[config.mk]
export PLATFORM = asap7
export DESIGN_NAME = ras_spec_stack
export DESIGN_NICKNAME = d
export VERILOG_FILES = /design/src/rtl/ras_spec_stack.sv
export SDC_FILE = /design/constraint.sdc
export NUM_CORES = 1
export LEC_CHECK = 0
export BUFFER_PORTS_ARGS = -buffer_cell BUFx2_ASAP7_75t_R
export CAP_MARGIN = 10
export CORE_UTILIZATION = 45
export CORNER = BC
export DETAILED_ROUTE_END_ITERATION = 6
export HOLD_SLACK_MARGIN = 2.0
export PLACE_DENSITY_LB_ADDON = 0.12
export SLEW_MARGIN = 0
export SYNTH_ARGS = -nofsm -noshare
export SYNTH_HDL_FRONTEND = slang
export SYNTH_SLANG_ARGS = --single-unit
export TNS_END_PERCENT = 1
[constraint.sdc]
# times in ps, capacitances in fF
create_clock -name clk -period 490 [get_ports clk]
set_input_delay 0 -clock clk [delete_from_list [all_inputs] [get_ports clk]]
set_output_delay 0 -clock clk [all_outputs]
set_load 0.5 [all_outputs]
[src/rtl/ras_spec_stack.sv]
// Speculative return-address stack with a per-stage undo journal.
// Push/pop/pop+push updates are applied immediately; each accepted op is
// journaled for SPEC_STAGES un-stalled cycles so a pipeline flush can
// roll the stack back to its last committed state.
//
// Handshake: there is no back-pressure. An op is taken only in a cycle
// where accept = !pl_flush && !pl_stall; requests in any other cycle are
// dropped, and its effect is visible on top_addr/top_valid/count the
// following cycle.
module ras_spec_stack #(
    parameter int DEPTH       = 8,
    parameter int AW          = 32,
    parameter int SPEC_STAGES = 2
) (
    input  logic                     clk,
    input  logic                     rst,
    input  logic                     ras_push,
    input  logic                     ras_pop,
    input  logic [AW-1:0]            push_addr,
    input  logic                     pl_stall,
    input  logic                     pl_flush,
    output logic [AW-1:0]            top_addr,
    output logic                     top_valid,
    output logic [$clog2(DEPTH):0]   count,
    output logic                     overflow,
    output logic                     spec_busy
);

    localparam int PW = $clog2(DEPTH);
    localparam int CW = PW + 1;
    localparam logic [CW-1:0] FULL_CNT = CW'(DEPTH);

    localparam logic [1:0] OP_NONE    = 2'd0;
    localparam logic [1:0] OP_PUSH    = 2'd1;
    localparam logic [1:0] OP_POP     = 2'd2;
    localparam logic [1:0] OP_POPPUSH = 2'd3;

    // Architectural stack state
    logic [AW-1:0] mem_q [DEPTH];
    logic [AW-1:0] mem_d [DEPTH];
    logic [PW-1:0] tos_q, tos_d;
    logic [CW-1:0] count_q, count_d;
    logic          overflow_q, overflow_d;

    // Journal, entry 0 is the youngest op
    logic [1:0]    jop_q  [SPEC_STAGES];
    logic          jinc_q [SPEC_STAGES];
    logic [AW-1:0] jold_q [SPEC_STAGES];

    // Op decoded this cycle (NONE when nothing is accepted)
    logic [1:0]    cur_op;
    logic          cur_inc;
    logic [AW-1:0] cur_old;
    logic          accept;
    logic [PW-1:0] tos_inc;

    assign accept  = !pl_flush && !pl_stall;
    assign tos_inc = tos_q + 1'b1;

    // Next-state: chained rollback on flush, otherwise apply the accepted op
    always_comb begin
        mem_d      = mem_q;
        tos_d      = tos_q;
        count_d    = count_q;
        overflow_d = overflow_q;
        cur_op     = OP_NONE;
        cur_inc    = 1'b0;
        cur_old    = '0;
        if (pl_flush) begin
            // Youngest first, so the oldest old_data lands last on a shared slot
            for (int k = 0; k < SPEC_STAGES; k++) begin
                case (jop_q[k])
                    OP_PUSH: begin
                        mem_d[tos_d] = jold_q[k];
                        tos_d        = tos_d - 1'b1;
                        count_d      = count_d - {{(CW-1){1'b0}}, jinc_q[k]};
                    end
                    OP_POP: begin
                        tos_d   = tos_d + 1'b1;
                        count_d = count_d + 1'b1;
                    end
                    OP_POPPUSH: begin
                        mem_d[tos_d] = jold_q[k];
                    end
                    default: ;
                endcase
            end
        end else if (accept) begin
            if (ras_push && (!ras_pop || count_q == '0)) begin
                cur_op         = OP_PUSH;
                cur_inc        = (count_q != FULL_CNT);
                cur_old        = mem_q[tos_inc];
                mem_d[tos_inc] = push_addr;
                tos_d          = tos_inc;
                if (cur_inc) begin
                    count_d = count_q + 1'b1;
                end else begin
                    overflow_d = 1'b1;
                end
            end else if (ras_push && ras_pop) begin
                cur_op       = OP_POPPUSH;
                cur_old      = mem_q[tos_q];
                mem_d[tos_q] = push_addr;
            end else if (ras_pop && count_q != '0) begin
                cur_op  = OP_POP;
                tos_d   = tos_q - 1'b1;
                count_d = count_q - 1'b1;
            end
        end
    end

    // Stack state registers
    always_ff @(posedge clk) begin
        if (rst) begin
            tos_q      <= '0;
            count_q    <= '0;
            overflow_q <= 1'b0;
            for (int i = 0; i < DEPTH; i++) begin
                mem_q[i] <= '0;
            end
        end else begin
            tos_q      <= tos_d;
            count_q    <= count_d;
            overflow_q <= overflow_d;
            for (int i = 0; i < DEPTH; i++) begin
                mem_q[i] <= mem_d[i];
            end
        end
    end

    // Journal: cleared on reset/flush, holds on stall, shifts otherwise
    always_ff @(posedge clk) begin
        if (rst || pl_flush) begin
            for (int k = 0; k < SPEC_STAGES; k++) begin
                jop_q[k]  <= OP_NONE;
                jinc_q[k] <= 1'b0;
                jold_q[k] <= '0;
            end
        end else if (!pl_stall) begin
            jop_q[0]  <= cur_op;
            jinc_q[0] <= cur_inc;
            jold_q[0] <= cur_old;
            for (int k = 1; k < SPEC_STAGES; k++) begin
                jop_q[k]  <= jop_q[k-1];
                jinc_q[k] <= jinc_q[k-1];
                jold_q[k] <= jold_q[k-1];
            end
        end
    end

    // Speculation flag: any journal entry still holds an undoable op
    always_comb begin
        spec_busy = 1'b0;
        for (int k = 0; k < SPEC_STAGES; k++) begin
            if (jop_q[k] != OP_NONE) begin
                spec_busy = 1'b1;
            end
        end
    end

    assign top_addr  = mem_q[tos_q];
    assign top_valid = (count_q != '0);
    assign count     = count_q;
    assign overflow  = overflow_q;

endmodule

[asap7_excerpts/config.mk]
# Excerpt of asap7/config.mk
# The design's config.mk overrides what is set with ?=.
export DONT_USE_CELLS          = *x1p*_ASAP7* *xp*_ASAP7*
export DONT_USE_CELLS          += SDF* ICG*
export MIN_ROUTING_LAYER       ?= M2
export MIN_CLK_ROUTING_LAYER   ?= M4
export MAX_ROUTING_LAYER       ?= M7
[asap7_excerpts/tech.lef]
# Excerpt of asap7/lef/asap7_tech_1x_201209.lef
LAYER M2
  TYPE ROUTING ;
  DIRECTION HORIZONTAL ;
  WIDTH 0.018 ;
  PITCH 0.045 0.036 ;
END M2
LAYER M3
  TYPE ROUTING ;
  DIRECTION VERTICAL ;
  PITCH 0.036 ;
  WIDTH 0.018 ;
END M3
LAYER M4
  TYPE ROUTING ;
  DIRECTION HORIZONTAL ;
  PITCH 0.048 ;
  WIDTH 0.024 ;
END M4
LAYER M5
  TYPE ROUTING ;
  DIRECTION VERTICAL ;
  PITCH 0.048 ;
  WIDTH 0.024 ;
END M5
LAYER M6
  TYPE ROUTING ;
  DIRECTION HORIZONTAL ;
  PITCH 0.064 ;
  WIDTH 0.032 ;
END M6
LAYER M7
  TYPE ROUTING ;
  DIRECTION VERTICAL ;
  PITCH 0.064 ;
  WIDTH 0.032 ;
  TYPE ROUTING ;
  DIRECTION VERTICAL ;
END M7
# Excerpt of asap7/lef/asap7sc7p5t_28_R_1x_220121a.lef
SITE asap7sc7p5t
  CLASS CORE ;
  SIZE 0.054 BY 0.270 ;
END asap7sc7p5t
[asap7_excerpts/setRC.tcl]
# Excerpt of asap7/setRC.tcl
# Resistance in kohm and capacitance in fF, per um of wire. Final timing uses extracted values instead.
set_layer_rc -layer M2 -resistance 4.62311E-02 -capacitance 1.84542E-01
set_layer_rc -layer M3 -resistance 3.63251E-02 -capacitance 1.53955E-01
set_layer_rc -layer M4 -resistance 2.03083E-02 -capacitance 1.89434E-01
set_layer_rc -layer M5 -resistance 1.93005E-02 -capacitance 1.71593E-01
set_layer_rc -layer M6 -resistance 1.18619E-02 -capacitance 1.76146E-01
set_layer_rc -layer M7 -resistance 1.25311E-02 -capacitance 1.47030E-01
set_wire_rc -signal -resistance 3.23151E-02 -capacitance 1.73323E-01
set_wire_rc -clock -resistance 5.13971E-02 -capacitance 1.44549E-01
[asap7_excerpts/cells.lib]
/* An excerpt, not the whole library; the values are those that the flow read. It holds, for a
   selection of cell families, the type with the most instances after synthesis of the first run. It
   also covers part of the worst setup path after synthesis of the first run. Delay tables are given
   for some arcs of that path. Of an arc's conditions, only those that set its delay on the path are
   kept. All files have the units and conditions of the first. Other cells, attributes and tables
   are omitted. */
/* asap7/lib/NLDM/asap7sc7p5t_AO_RVT_FF_nldm_211120.lib.gz */
library (asap7sc7p5t_AO_RVT_FF_nldm_211120) {
  delay_model : table_lookup;
  capacitive_load_unit (1,ff);
  leakage_power_unit : "1pW";
  time_unit : "1ps";
  voltage_unit : "1V";
  input_threshold_pct_fall : 50;
  input_threshold_pct_rise : 50;
  nom_temperature : 0;
  nom_voltage : 0.77;
  output_threshold_pct_fall : 50;
  output_threshold_pct_rise : 50;
  slew_lower_threshold_pct_fall : 10;
  slew_lower_threshold_pct_rise : 10;
  slew_upper_threshold_pct_fall : 90;
  slew_upper_threshold_pct_rise : 90;
  operating_conditions (PVT_0P77V_0C) {
    process : 1;
    temperature : 0;
    voltage : 0.77;
  }
  cell (AO21x1_ASAP7_75t_R) {
    area : 0.08748;
    leakage_power () {
      value : 82.0151;
    }
    pin (Y) {
      direction : output;
      function : "(A1 * A2) + (B)";
    }
    pin (A1) {
      direction : input;
      capacitance : 0.620008;
    }
    pin (A2) {
      direction : input;
      capacitance : 0.634173;
    }
    pin (B) {
      direction : input;
      capacitance : 0.634463;
    }
  }
}
/* asap7/lib/NLDM/asap7sc7p5t_INVBUF_RVT_FF_nldm_220122.lib.gz */
library (asap7sc7p5t_INVBUF_RVT_FF_nldm_211120) {
  cell (BUFx2_ASAP7_75t_R) {
    area : 0.0729;
    leakage_power () {
      value : 86.9786;
    }
    pin (Y) {
      direction : output;
      function : "A";
    }
    pin (A) {
      direction : input;
      capacitance : 0.577042;
    }
  }
}
/* asap7/lib/NLDM/asap7sc7p5t_OA_RVT_FF_nldm_211120.lib.gz */
library (asap7sc7p5t_OA_RVT_FF_nldm_211120) {
  cell (OA211x2_ASAP7_75t_R) {
    area : 0.11664;
    leakage_power () {
      value : 109.87;
    }
    pin (Y) {
      direction : output;
      function : "(A1 * B * C) + (A2 * B * C)";
    }
    pin (A1) {
      direction : input;
      capacitance : 0.541166;
    }
    pin (A2) {
      direction : input;
      capacitance : 0.570419;
    }
    pin (B) {
      direction : input;
      capacitance : 0.437017;
    }
    pin (C) {
      direction : input;
      capacitance : 0.447261;
    }
  }
}
/* asap7/lib/NLDM/asap7sc7p5t_SIMPLE_RVT_FF_nldm_211120.lib.gz */
library (asap7sc7p5t_SIMPLE_RVT_FF_nldm_250407) {
  lu_table_template (delay_template_7x7) {
    variable_1 : input_net_transition;
    variable_2 : total_output_net_capacitance;
  }
  cell (NAND2x1_ASAP7_75t_R) {
    area : 0.08748;
    cell_leakage_power : 73.0228;
    leakage_power () {
      value : 73.0228;
    }
    pin (Y) {
      direction : output;
      function : "(!A) + (!B)";
      timing () {
        related_pin : "B";
        timing_sense : negative_unate;
        timing_type : combinational;
        cell_rise (delay_template_7x7) {
          index_1 ("5, 10, 20, 40, 80, 160, 320");
          index_2 ("0.72, 1.44, 2.88, 5.76, 11.52, 23.04, 46.08");
          values ( \
            "6.22961, 8.31209, 12.2772, 19.9626, 35.14, 65.3641, 125.764", \
            "7.80387, 9.91639, 13.8902, 21.6295, 36.8554, 67.1283, 127.512", \
            "10.0462, 12.84, 17.2648, 25.0184, 40.2995, 70.6058, 131.058", \
            "13.3297, 16.99, 22.7989, 31.8865, 47.2529, 77.6117, 138.115", \
            "18.2496, 23.0692, 30.6842, 42.7136, 61.0688, 91.7357, 152.261", \
            "25.8527, 32.0535, 42.1948, 58.0262, 82.2779, 119.461, 180.477", \
            "38.1517, 46.3585, 59.5284, 80.5217, 112.785, 161.697, 236.168" \
          );
        }
      }
    }
    pin (A) {
      direction : input;
      capacitance : 1.07898;
    }
    pin (B) {
      direction : input;
      capacitance : 1.08055;
    }
  }
  cell (XNOR2x2_ASAP7_75t_R) {
    area : 0.16038;
    pin (Y) {
      direction : output;
      function : "(A * B) + (!A * !B)";
      timing () {
        related_pin : "B";
        timing_sense : negative_unate;
        timing_type : combinational;
        when : "!A";
        cell_fall (delay_template_7x7) {
          index_1 ("5, 10, 20, 40, 80, 160, 320");
          index_2 ("1.44, 2.88, 5.76, 11.52, 23.04, 46.08, 92.16");
          values ( \
            "24.56, 27.1547, 31.4057, 38.8004, 52.5193, 79.3931, 132.907", \
            "25.7601, 28.3497, 32.6001, 39.9901, 53.7281, 80.5736, 134.113", \
            "27.6704, 30.2613, 34.5213, 41.9206, 55.6373, 82.525, 136.033", \
            "30.3133, 32.8804, 37.1038, 44.4967, 58.2212, 85.0833, 138.608", \
            "34.0129, 36.5606, 40.8017, 48.1692, 61.8567, 88.7215, 142.259", \
            "38.8308, 41.4018, 45.6585, 53.0398, 66.7461, 93.5975, 147.034", \
            "44.7823, 47.3656, 51.6344, 59.0338, 72.7726, 99.6366, 153.142" \
          );
        }
      }
    }
    pin (A) {
      direction : input;
      capacitance : 1.08224;
    }
    pin (B) {
      direction : input;
      capacitance : 1.01434;
    }
  }
}
/* asap7/lib/NLDM/asap7sc7p5t_SEQ_RVT_FF_nldm_220123.lib */
library (asap7sc7p5t_SEQ_RVT_FF_nldm_220123) {
  cell (DFFHQNx1_ASAP7_75t_R) {
    area : 0.2916;
    leakage_power () {
      value : 150.698;
    }
    pin (QN) {
      direction : output;
      function : "IQN";
    }
    pin (CLK) {
      direction : input;
      capacitance : 0.52201;
    }
    pin (D) {
      direction : input;
      capacitance : 0.62135;
    }
    ff (IQN,IQNN) {
      clocked_on : "CLK";
      next_state : "!D";
    }
  }
}
# The excerpt's cells in the synthesized netlist of the first run
# synth_cells_by_type
cell	count	area_um2
NAND2x1	380	33.242
AO21x1	375	32.805
OA211x2	339	39.541
DFFHQNx1	334	97.394
BUFx2	289	21.068
XNOR2x2	9	1.443
other types (37)	1522	145.917
all cells	3248	371.411

# Slew, load and delay along the worst setup path after synthesis of the first run
# Ideal clock, no wire load.
# synth_path_start
kind	register to register
launch_clock_arrival_ps	0.0
# synth_path_arcs
cell	arc	edges	in_slew_ps	load_fF	arc_delay_ps	t_out_ps
DFFHQNx1	CLK->QN	rise->rise	0.0	0.69	32.1	32.1
BUFx3	A->Y	rise->rise	12.4	6.68	19.2	51.2
AND4x2	C->Y	rise->rise	16.5	3.61	32.3	83.6
OA21x2	A2->Y	rise->rise	18.8	2.98	21.7	105.2
XNOR2x2	B->Y	rise->fall	13.3	5.53	32.9	138.1
OR3x1	C->Y	fall->fall	18.5	0.57	21.6	159.7
AO221x1	B1->Y	fall->fall	7.9	0.69	19.6	179.2
BUFx3	A->Y	fall->fall	8.8	8.61	20.1	199.4
BUFx3	A->Y	fall->fall	17.3	10.81	24.6	223.9
NAND2x1	B->Y	fall->rise	20.9	0.44	9.1	233.0
OA211x2	B->Y	rise->rise	12.1	0.62	19.8	252.8
# synth_path_end
t_arrival_ps	252.8
required_ps	474.8
path_slack_ps	222.0

==> results.md, run 1 <==
- Run status: finished, violations left
- Failing checks: max-slew violations
- Post-synthesis cell count: 3248
- Worst hold path type: primary input to flip-flop
- CTS tree: built
- WL final: 12.14 mm
- I/O Buffers: 76
- DRC: 0
- Crit path time final: 426.7 ps
- DR WL/cell: 3.466 um
- Iteration-0 DRC Markers: 919
- Reg2reg setup slack: 87 ps
- Maxcap violations: 0
- Crit end category: primary output
- Ant. Diodes: 0
- Fin nets: 3263
- Placed cells: 3296
- Setup TNS: 0 ps
- Htree depth: 1
- Final Non-Filler Cells: 3503
- DR vias/cell: 9.247
- Via count: 32390
- Final setup violation count: 0
- Slew HR: -34.45%
- Share of cells above drive strength 1: 37.63%
- Commonest cells post-synth: NAND2x1 (380), AO21x1 (375), OA211x2 (339)
- I/O Pins: 77
- Vias in the first global route: 27670
- Total power: 2.969 mW
- Final Hold Fails: 0
- Leading area contributor after synthesis: DFFHQNx1
- Synth top area cells: DFFHQNx1 (26%), OA211x2 (11%), NAND2x1 (9.0%)
- Final Skew: 10.00 ps
- Initial Util: 45.26%
- Yosys warning total: 1
- Final Cycle Share: 87.07%
- Die area: 944.3 um^2
- Distinct cell type count after synthesis: 43
- Synthesized flop and latch total: 334
- All-layer global routing usage: 14.94%
- Sequential area share after synthesis: 26.22%
- Routed Antenna Nets: 0
- DPL Wire Length: 6.669 mm
- Clock Tree Buf Depth: 3
- Area Growth Syn to Fin: 3.717%
- Worst path required time: 490 ps
- Area share of the largest cell type after synthesis: 26.22%
- Drt first pass iters: 4
- Async set-reset flop share out of synthesis: 0%
- RSZ-0062 raised after global routing: false
- Slew Viols, Final: 78
- Startpoint Class: flip-flop
- Fillers: 4241
- First-pass GRT wire length: 17.19 mm
- Mapped Nets: 3287
- VDD IR-drop max: 0.003599 V
- Synth Cell Area: 371.4 um^2
- CTS Buf Count: 21
- CTS Root Cell: BUFx8
- Crit path DAT: 427 ps
- Setup CP Type: flip-flop to primary output
- Leakage: 253.5 nW
- Avg Cell Area, Syn: 0.1144 um^2
- Largest net degree at the start of global routing: 117
- Final GP Congestion: 0.5711
- Peak Freq: 2.344 GHz
- Die extent in y: 30.73 um
- Worst slew pin tran: 430.2 ps
- Grt ovf: 0
- CTS sink cnt: 334
- Die Wd: 30.73 um
- Core region area: 820.7 um^2
- Placement row count: 106
- Reg clk slew, reported paths: 15 ps
- Top_reg_cell synth: DFFHQNx1
- Most common cell in the netlist: NAND2x1
- CP max FO: 79
- Cell Pwr Density: 7708 nW/um^2
- Clock Latency Late Sink: 75 ps
[cells by family (layout without fill, tap and decap cells)]
family                   Yosys count  after routing  share of synthesized area (%)
AO/OA/AOI/OAI                   1254           1254                          36.43
XOR/XNOR                          15             15                         0.6556
adder cells (fa/ha/maj)            1              1                        0.05496
buffers and inverters            493            482                          9.233
flip-flops                       334            334                          26.22
AND/OR/NAND/NOR                 1151           1151                          27.40
[final timing paths]
check,from,to,cells after the start
worst max register to register,tos_q[1]$_SDFFE_PP0P_,mem_q[3]$_SDFFE_PP0P_,7
worst min register to register,jold_q[0][22]$_SDFFCE_PP0P_,jold_q[0][54]$_SDFFCE_PN0P_,1
worst max-delay path,tos_q[1]$_SDFFE_PP0P_,top_addr[12],8
worst min-delay path,push_addr[2],mem_q[130]$_SDFFE_PP0P_,6
[cell type report]
class / instances / area [um^2] / area share [%]
Timing Repair Buffer: 322 / 26.11 / 6.779
Clock inverter: 4 / 0.3645 / 0.09462
Sequential cell: 334 / 97.47 / 25.30
Inverter: 124 / 5.540 / 1.438
Multi-Input combinational cell: 2421 / 240.0 / 62.30
Tap cell: 266 / 7.757 / 2.014
Clock buffer: 32 / 8.004 / 2.078
[what timing repair did]
action                                 CTS  global route
endpoints found under the hold margin  268             0
setup buffers                            0             0
hold buffers                           171             0
gates resized for setup                  0             0
[cell usage in the layout (no fill, tap or decap), types with 12 or more instances in the layout]
| cell | n |
|---|---|
| NAND2x1 | 380 |
| AO21x1 | 375 |
| OA211x2 | 339 |
| DFFHQNx1 | 331 |
| OA21x2 | 321 |
| NOR2x1 | 287 |
| AND3x1 | 278 |
| BUFx2 | 249 |
| INVx1 | 119 |
| AND2x2 | 116 |
| OR3x1 | 57 |
| BUFx3 | 52 |
| AO22x1 | 39 |
| OAI22x1 | 36 |
| OAI21x1 | 29 |
| OA222x2 | 29 |
| AO32x1 | 29 |
| AOI21x1 | 23 |
| BUFx6f | 22 |
| BUFx16f | 19 |
| AO221x2 | 12 |
[through the flow]
step,worst slack (ps),util (%),hold slack [ps],instance area [um^2]
after floorplan,222.0,-,-5.266,371.4
after global placement,107.1,44.36,14.57,364.1
after detailed placement,110.9,44.40,14.64,364.4
after CTS,71.16,46.94,2.114,385.2
after global routing,58.05,46.94,4.289,385.2
final,63.35,46.94,5.533,385.2
[routing by layer]
layer  up-vias  routed length (um)  GRT usage (%)
M4         232                1606          3.714
M6           0                   5              0
M2       17900                4436          35.51
M1       11460                   -              -
M3        2796                5866          31.22
M7           -                   0              0
M5           8                 227          1.770
[registers in the layout (all words and copies together) (netlist names)]
name      cells
jold_q       64
overflow      1
jop_q         4
mem_q       256
jinc_q        2
count         4
tos_q         3
[where the power goes]
group / switching [mW] / internal (mW) / leakage, nW
Clock: 0.410 / 0.457 / 8.08
Sequential: 0.0708 / 1.12 / 54.8
Combinational: 0.459 / 0.449 / 191
Total: 0.940 / 2.03 / 254
[critical path, cell delays in order, from the launching register on]
cell and delay [ps]:
DFFHQNx3 79, INVx3 57, BUFx6f 45, NAND2x1 16, BUFx3 27, OA22x2 30, OA211x2 26, NOR2x1 10
BUFx2 14
No activity file was read; power rests on OpenSTA's default activity.
==> run 2, diff against run 1 <==
--- a/config.mk
+++ b/config.mk
@@ -7,6 +7,7 @@
 export LEC_CHECK = 0
 export BUFFER_PORTS_ARGS = -buffer_cell BUFx2_ASAP7_75t_R
 export CAP_MARGIN = 10
+export CORE_ASPECT_RATIO = 1.2
 export CORE_UTILIZATION = 45
 export CORNER = BC
 export DETAILED_ROUTE_END_ITERATION = 6
==> results.md, run 2 (synthesis gave the netlist of run 1 again) <==
- VDD IR-drop max: 0.003709 V (was 0.003599 V)
- Sw Share: 31.66% (was 31.67%)
- Drt first pass iters: 4 (unchanged)
- RSZ-0062 raised after global routing: false (unchanged)
- Cell Pwr Density: 7683 nW/um^2 (was 7708 nW/um^2)
- Reg clk slew, reported paths: 13 ps (was 15 ps)
- Placement row count: 116 (was 106)
- Iteration-0 DRC Markers: 908 (was 919)
- I/O Buffers: 76 (unchanged)
- Crit path time final: 454.5 ps (was 426.7 ps)
- Slew Viols, Final: 8 (was 78)
- CP max FO: 118 (was 79)
- Setup CP Type: flip-flop to primary output (unchanged)
- DR vias/cell: 9.125 (was 9.247)
- DPL Wire Length: 6.498 mm (was 6.669 mm)
- CTS Buf Count: 20 (was 21)
- CTS tree: built (unchanged)
- Die Wd: 28.23 um (was 30.73 um)
- Initial Util: 45.28% (was 45.26%)
- Crit end category: primary output (unchanged)
- Slew HR: -0.4300% (was -34.45%)
- First-pass GRT wire length: 16.90 mm (was 17.19 mm)
- Post-CTS setup buffers: 0 (unchanged)
- Clock Latency Late Sink: 71 ps (was 75 ps)
- Commonest non-fill, non-tap cell in the layout: NAND2x1 (unchanged)
- Peak Freq: 2.200 GHz (was 2.344 GHz)
- Final Hold Fails: 0 (unchanged)
- Final setup violation count: 0 (unchanged)
- CTS sink cnt: 334 (unchanged)
- Worst Setup SP: tos_q[1]$_SDFFE_PP0P_ (unchanged)
- Worst Hold Launch: pl_flush (was push_addr[2])
- Via count: 31880 (was 32390)
- Share of cells above drive strength 1: 36.95% (was 37.63%)
- Largest net degree at the start of global routing: 164 (was 117)
- Startpoint Class: flip-flop (unchanged)
- Area Growth Syn to Fin: 3.023% (was 3.717%)
- Commonest non-fill, non-tap cells in the layout: NAND2x1 (380), AO21x1 (375), OA211x2 (339) (unchanged)
- Clock power frac: 28.5% (was 29.2%)
- Most flop-heavy register: mem_q (unchanged)
- Fillers: 4346 (was 4241)
- Worst R2R Start: tos_q[1]$_SDFFE_PP0P_ (unchanged)
- Comb pwr share: 30.9% (was 30.6%)
- Clock Tree Buf Depth: 3 (unchanged)
- Worst hold slack: 8.090 ps (was 5.533 ps)
- Buffers & Inverters on Critical Path: 3 (was 4)
- Register share of total power: 40.6% (was 40.2%)
- DR WL/cell: 3.396 um (was 3.466 um)
- Max FFs per register: 256 (unchanged)
- Die area: 944.7 um^2 (was 944.3 um^2)
- Final Util: 46.65% (was 46.94%)
- Fin nets: 3227 (was 3263)
- I/O Pins: 77 (unchanged)
- Final Skew: 6.826 ps (was 10.00 ps)
- Largest regs: mem_q (256), jold_q (64) (unchanged)
- Crit path DAT: 454 ps (was 427 ps)
- Run status: finished, violations left (unchanged)
- Routed Antenna Nets: 0 (unchanged)
- Final Cycle Share: 92.75% (was 87.07%)
- Top cell family by delay on the critical path: buffers and inverters (unchanged)
- WL final: 11.86 mm (was 12.14 mm)
- Core region area: 820.3 um^2 (was 820.7 um^2)
- Int Power: 2.009 mW (was 2.029 mW)
- Final GP Congestion: 0.5873 (was 0.5711)
- Worst path required time: 490 ps (about the same)
- Ant. Diodes: 0 (unchanged)
- CP max stage delay: 76 ps (was 79 ps)
- Vias in the first global route: 27500 (was 27670)
- Sequential Area: 97.47 um^2 (unchanged)
- Htree depth: 1 (unchanged)
- CTS Root Cell: BUFx8 (unchanged)
- All-layer global routing usage: 14.47% (was 14.94%)
- Sw Pwr: 0.9308 mW (was 0.9405 mW)
- Crit path cell chain: BUFx6f, NAND2x1, BUFx3, OA222x2, AND2x2, AOI21x1, BUFx2 (was INVx3, BUFx6f, NAND2x1, BUFx3, OA22x2, OA211x2, NOR2x1, BUFx2)
- Leakage: 250.5 nW (was 253.5 nW)
- Setup TNS: 0 ps (unchanged)
- Grt ovf: 0 (unchanged)
- Worst slew pin tran: 321.4 ps (was 430.2 ps)
- Failing checks: max-slew violations (unchanged)
- Worst hold path type: primary input to flip-flop (unchanged)
- Maxcap violations: 0 (unchanged)
- DRC: 0 (unchanged)
- CP max stage cell: DFFHQNx3 (unchanged)
- Die extent in y: 33.47 um (was 30.73 um)
- Multi-input combinational cell area: 240.0 um^2 (unchanged)
## run 2: power groups by stage
| stage | registers, mW | clock network (mW) | logic (mW) |
|---|---|---|---|
| detailed placement | 1.23 | 0 | 0.859 |
| floorplan | 1.21 | 0 | 0.733 |
| global route | 1.20 | 0.867 | 0.934 |
| global placement | 1.23 | 0 | 0.854 |
| finish | 1.19 | 0.838 | 0.907 |
| CTS | 1.20 | 0.837 | 0.891 |
## run 2: worst register-to-register path, stage delays in order (launching register included)
cell      delay (ps)
DFFHQNx3          76
BUFx6f            43
NAND2x1          135
BUFx3             41
OA222x2           39
AND2x2            16
AOI21x1           10
AO32x1            31
AO22x1            20
## run 2: cell type report
class | count | area share, %
Timing Repair Buffer | 287 | 6.066
Sequential cell | 334 | 25.47
Clock inverter | 3 | 0.05716
Multi-Input combinational cell | 2421 | 62.72
Tap cell | 291 | 2.218
Inverter | 124 | 1.448
Clock buffer | 33 | 2.023
## run 2: layer usage
metal | routed length (um) | vias to the layer above | global-route usage (%)
M4 | 1465 | 205 | 2.861
M7 | 0 | - | 0
M1 | - | 11390 | -
M5 | 248 | 0 | 2.140
M2 | 4267 | 17670 | 34.30
M3 | 5882 | 2610 | 30.59
M6 | 0 | 0 | 0
## run 2: path summary, 6_finish.rpt
| check | slack [ps] | to | depth (start not counted) |
|---|---|---|---|
| worst max-delay path | 36 | top_addr[4] | 7 |
| worst min-delay path | 8 | count[3]$_SDFFE_PP0P_ | 3 |
| worst min register to register | 31 | jold_q[0][41]$_SDFFCE_PN0P_ | 1 |
| worst max register to register | 73 | jold_q[0][5]$_SDFFCE_PP0P_ | 8 |
## run 2: what timing repair did
| item | in CTS | in global routing |
|---|---|---|
| gates resized for setup | 0 | 0 |
| hold endpoints to repair | 267 | 0 |
| hold buffers | 152 | 0 |
## run 2: stage by stage
| step | instances | area [um^2] | worst slack, ps | power (mW) |
|---|---|---|---|---|
| after global routing | 3493 | 382.6 | 34.24 | 2.999 |
| after global placement | 3305 | 363.6 | 101.5 | 2.080 |
| final | 3493 | 382.6 | 35.52 | 2.940 |
| after floorplan | 3248 | 371.4 | 222.0 | 1.939 |
| after detailed placement | 3305 | 363.6 | 98.61 | 2.086 |
| after CTS | 3493 | 382.6 | 70.08 | 2.923 |
==> run 3, diff against run 2 <==
--- a/config.mk
+++ b/config.mk
@@ -10,6 +10,8 @@
 export CORE_ASPECT_RATIO = 1.2
 export CORE_UTILIZATION = 45
 export CORNER = BC
+export CTS_BUF_LIST = BUFx2_ASAP7_75t_R
+export CTS_CLUSTER_SIZE = 14
 export DETAILED_ROUTE_END_ITERATION = 6
 export HOLD_SLACK_MARGIN = 2.0
 export PLACE_DENSITY_LB_ADDON = 0.12
==> results.md, run 3 (synthesis gave the netlist of run 1 again) <==
- Run status: finished, violations left (unchanged)
- Failing checks: max-slew violations (unchanged)
- Cell Pwr Density: 7181 nW/um^2 (was 7683 nW/um^2)
- Worst R2R Start: count[0]$_SDFFE_PP0P_ (was tos_q[1]$_SDFFE_PP0P_)
- Final setup violation count: 0 (unchanged)
- Leakage: 252.5 nW (was 250.5 nW)
- R2r worst-path depth: 11 (was 8)
- Peak Freq: 2.095 GHz (was 2.200 GHz)
- VDD IR-drop max: 0.002102 V (was 0.003709 V)
- Setup TNS: 0 ps (unchanged)
- I/O Pins: 77 (unchanged)
- All-layer global routing usage: 14.73% (was 14.47%)
- Vias in the first global route: 28470 (was 27500)
- DRC: 0 (unchanged)
- Area after DPL: 363.6 um^2 (unchanged)
- Crit end category: primary output (unchanged)
- Final Skew: 6.852 ps (was 6.826 ps)
- Worst hold path type: primary input to flip-flop (unchanged)
- Sequential Area: 97.47 um^2 (unchanged)
- Reg clk slew, reported paths: 20 ps (was 13 ps)
- Placement row count: 116 (unchanged)
- Initial Util: 45.28% (unchanged)
- Slew HR: -106.3% (was -0.4300%)
- DR WL M3: 5.912 mm (was 5.882 mm)
- CP max FO: 118 (unchanged)
- Final Cycle Share: 97.40% (was 92.75%)
- Core region area: 820.3 um^2 (unchanged)
- Share of cells above drive strength 1: 40.30% (was 36.95%)
- DR vias/cell: 8.870 (was 9.125)
- Die Wd: 28.23 um (unchanged)
- Fin nets: 3376 (was 3227)
- Multi-input combinational cell area: 240.0 um^2 (unchanged)
- Commonest non-fill, non-tap cell in the layout: BUFx2 (was NAND2x1)
- Largest regs: mem_q (256), jold_q (64) (unchanged)
- Reg2reg setup slack: 62 ps (was 73 ps)
- Startpoint Class: flip-flop (unchanged)
- Final Hold Fails: 0 (unchanged)
- I/O Buffers: 76 (unchanged)
- Worst Hold Launch: push_addr[8] (was pl_flush)
- WL final: 12.00 mm (was 11.86 mm)
- Worst path required time: 490 ps (about the same)
- Die area: 944.7 um^2 (unchanged)
- CTS resizes: 0 (unchanged)
- CTS Root Cell: BUFx2 (was BUFx8)
- Iteration-0 DRC Markers: 845 (was 908)
- Routed Antenna Nets: 0 (unchanged)
- WL M2: 4.243 mm (was 4.267 mm)
- Drt first pass iters: 4 (unchanged)
- Ant. Diodes: 0 (unchanged)
- Total power: 2.802 mW (was 2.940 mW)
- M4 WL post-DR: 1.530 mm (was 1.465 mm)
- Most flop-heavy register: mem_q (unchanged)
- Die extent in y: 33.47 um (unchanged)
- Post-route cell area: 390.2 um^2 (was 382.6 um^2)
- Clock Tree Buf Depth: 3 (unchanged)
- Hold Path Depth: 8 (was 3)
- Grt ovf: 0 (unchanged)
- Setup CP Type: flip-flop to primary output (unchanged)
- CTS tree: built (unchanged)
- CTS sink cnt: 334 (unchanged)
- DR WL/cell: 3.266 um (was 3.396 um)
- DPL Wire Length: 6.498 mm (unchanged)
- Crit path time final: 477.3 ps (was 454.5 ps)
- Slew Viols, Final: 156 (was 8)
- Maxcap violations: 0 (unchanged)
- Final GP Congestion: 0.5873 (unchanged)
- Worst slew pin tran: 660.2 ps (was 321.4 ps)
- Hold Path Sink: mem_q[168]$_SDFFE_PP0P_ (was count[3]$_SDFFE_PP0P_)
- Clock Latency Late Sink: 87 ps (was 71 ps)
- RR Endpoint: mem_q[38]$_SDFFE_PP0P_ (was jold_q[0][5]$_SDFFCE_PP0P_)
- Via count: 32580 (was 31880)
- First-pass GRT wire length: 17.17 mm (was 16.90 mm)
- Area Growth Syn to Fin: 5.068% (was 3.023%)
- RSZ-0062 raised after global routing: false (unchanged)
- Top sig layer: M7 (was M5)
- Crit path DAT: 477 ps (was 454 ps)
- Largest net degree at the start of global routing: 164 (unchanged)
- Max FFs per register: 256 (unchanged)
- CTS Buf Count: 61 (was 20)
- Fillers: 4460 (was 4346)
- Commonest non-fill, non-tap cells in the layout: BUFx2 (429), NAND2x1 (380), AO21x1 (375) (was NAND2x1 (380), AO21x1 (375), OA211x2 (339))
- Htree depth: 2 (was 1)
[run 3: layout make-up]
cell class	instances	area share, %
Clock inverter	14	0.2130
Inverter	124	1.420
Sequential cell	334	24.98
Timing Repair Buffer	395	7.966
Clock buffer	94	1.756
Multi-Input combinational cell	2421	61.49
Tap cell	291	2.174
[run 3: how the worst max path moves through the flow]
stage                          start                      end  slack, ps  cells after the start
2_1_floorplan  count[1]$_SDFFE_PP0P_  mem_q[195]$_SDFFE_PP0P_        222                     10
5_1_grt        tos_q[1]$_SDFFE_PP0P_              top_addr[4]         12                      7
3_3_place_gp   count[0]$_SDFFE_PP0P_   mem_q[49]$_SDFFE_PP0P_        102                      9
4_1_cts        tos_q[0]$_SDFFE_PP0P_              top_addr[4]         52                      8
6_report       tos_q[1]$_SDFFE_PP0P_              top_addr[4]         13                      7
3_5_place_dp   count[0]$_SDFFE_PP0P_   mem_q[49]$_SDFFE_PP0P_         99                      9
[run 3: repair_timing]
| action | CTS | global route |
|---|---|---|
| hold buffers | 259 | 1 |
| setup buffers | 0 | 0 |
| hold endpoints to repair | 299 | 1 |
[run 3: layer usage]
| layer | vias to the layer above | track usage, % |
|---|---|---|
| M1 | 11720 | - |
| M6 | 4 | 0 |
| M3 | 2714 | 30.80 |
| M4 | 282 | 3.736 |
| M5 | 4 | 2.702 |
| M7 | - | 0.05316 |
| M2 | 17860 | 34.07 |
[run 3: power by group]
group	total [mW]	internal, mW	leakage [nW]	switching [mW]
Combinational	0.931	0.469	193	0.461
Sequential	1.19	1.12	54.8	0.0722
Clock	0.683	0.258	4.56	0.424
Total	2.80	1.84	253	0.958
[run 3: worst max-delay path, cell delays in order, from the launching register on]
cell and delay [ps]:
DFFHQNx3 77, BUFx6f 37, NAND2x1 79, BUFx3 40, OA222x2 35, AND2x2 16
AOI21x1 11, BUFx2 21
[run 3: per-stage QoR]
step                      hold WS, ps  setup WS (ps)  utilization, %  std cells
after CTS                       5.696          51.80           47.56       3672
final                           14.98          12.72           47.57       3673
after detailed placement        14.08          98.61           44.33       3305
after floorplan                -5.266          222.0               -       3248
after global routing            4.580          12.28           47.57       3673
after global placement          13.95          101.5           44.33       3305
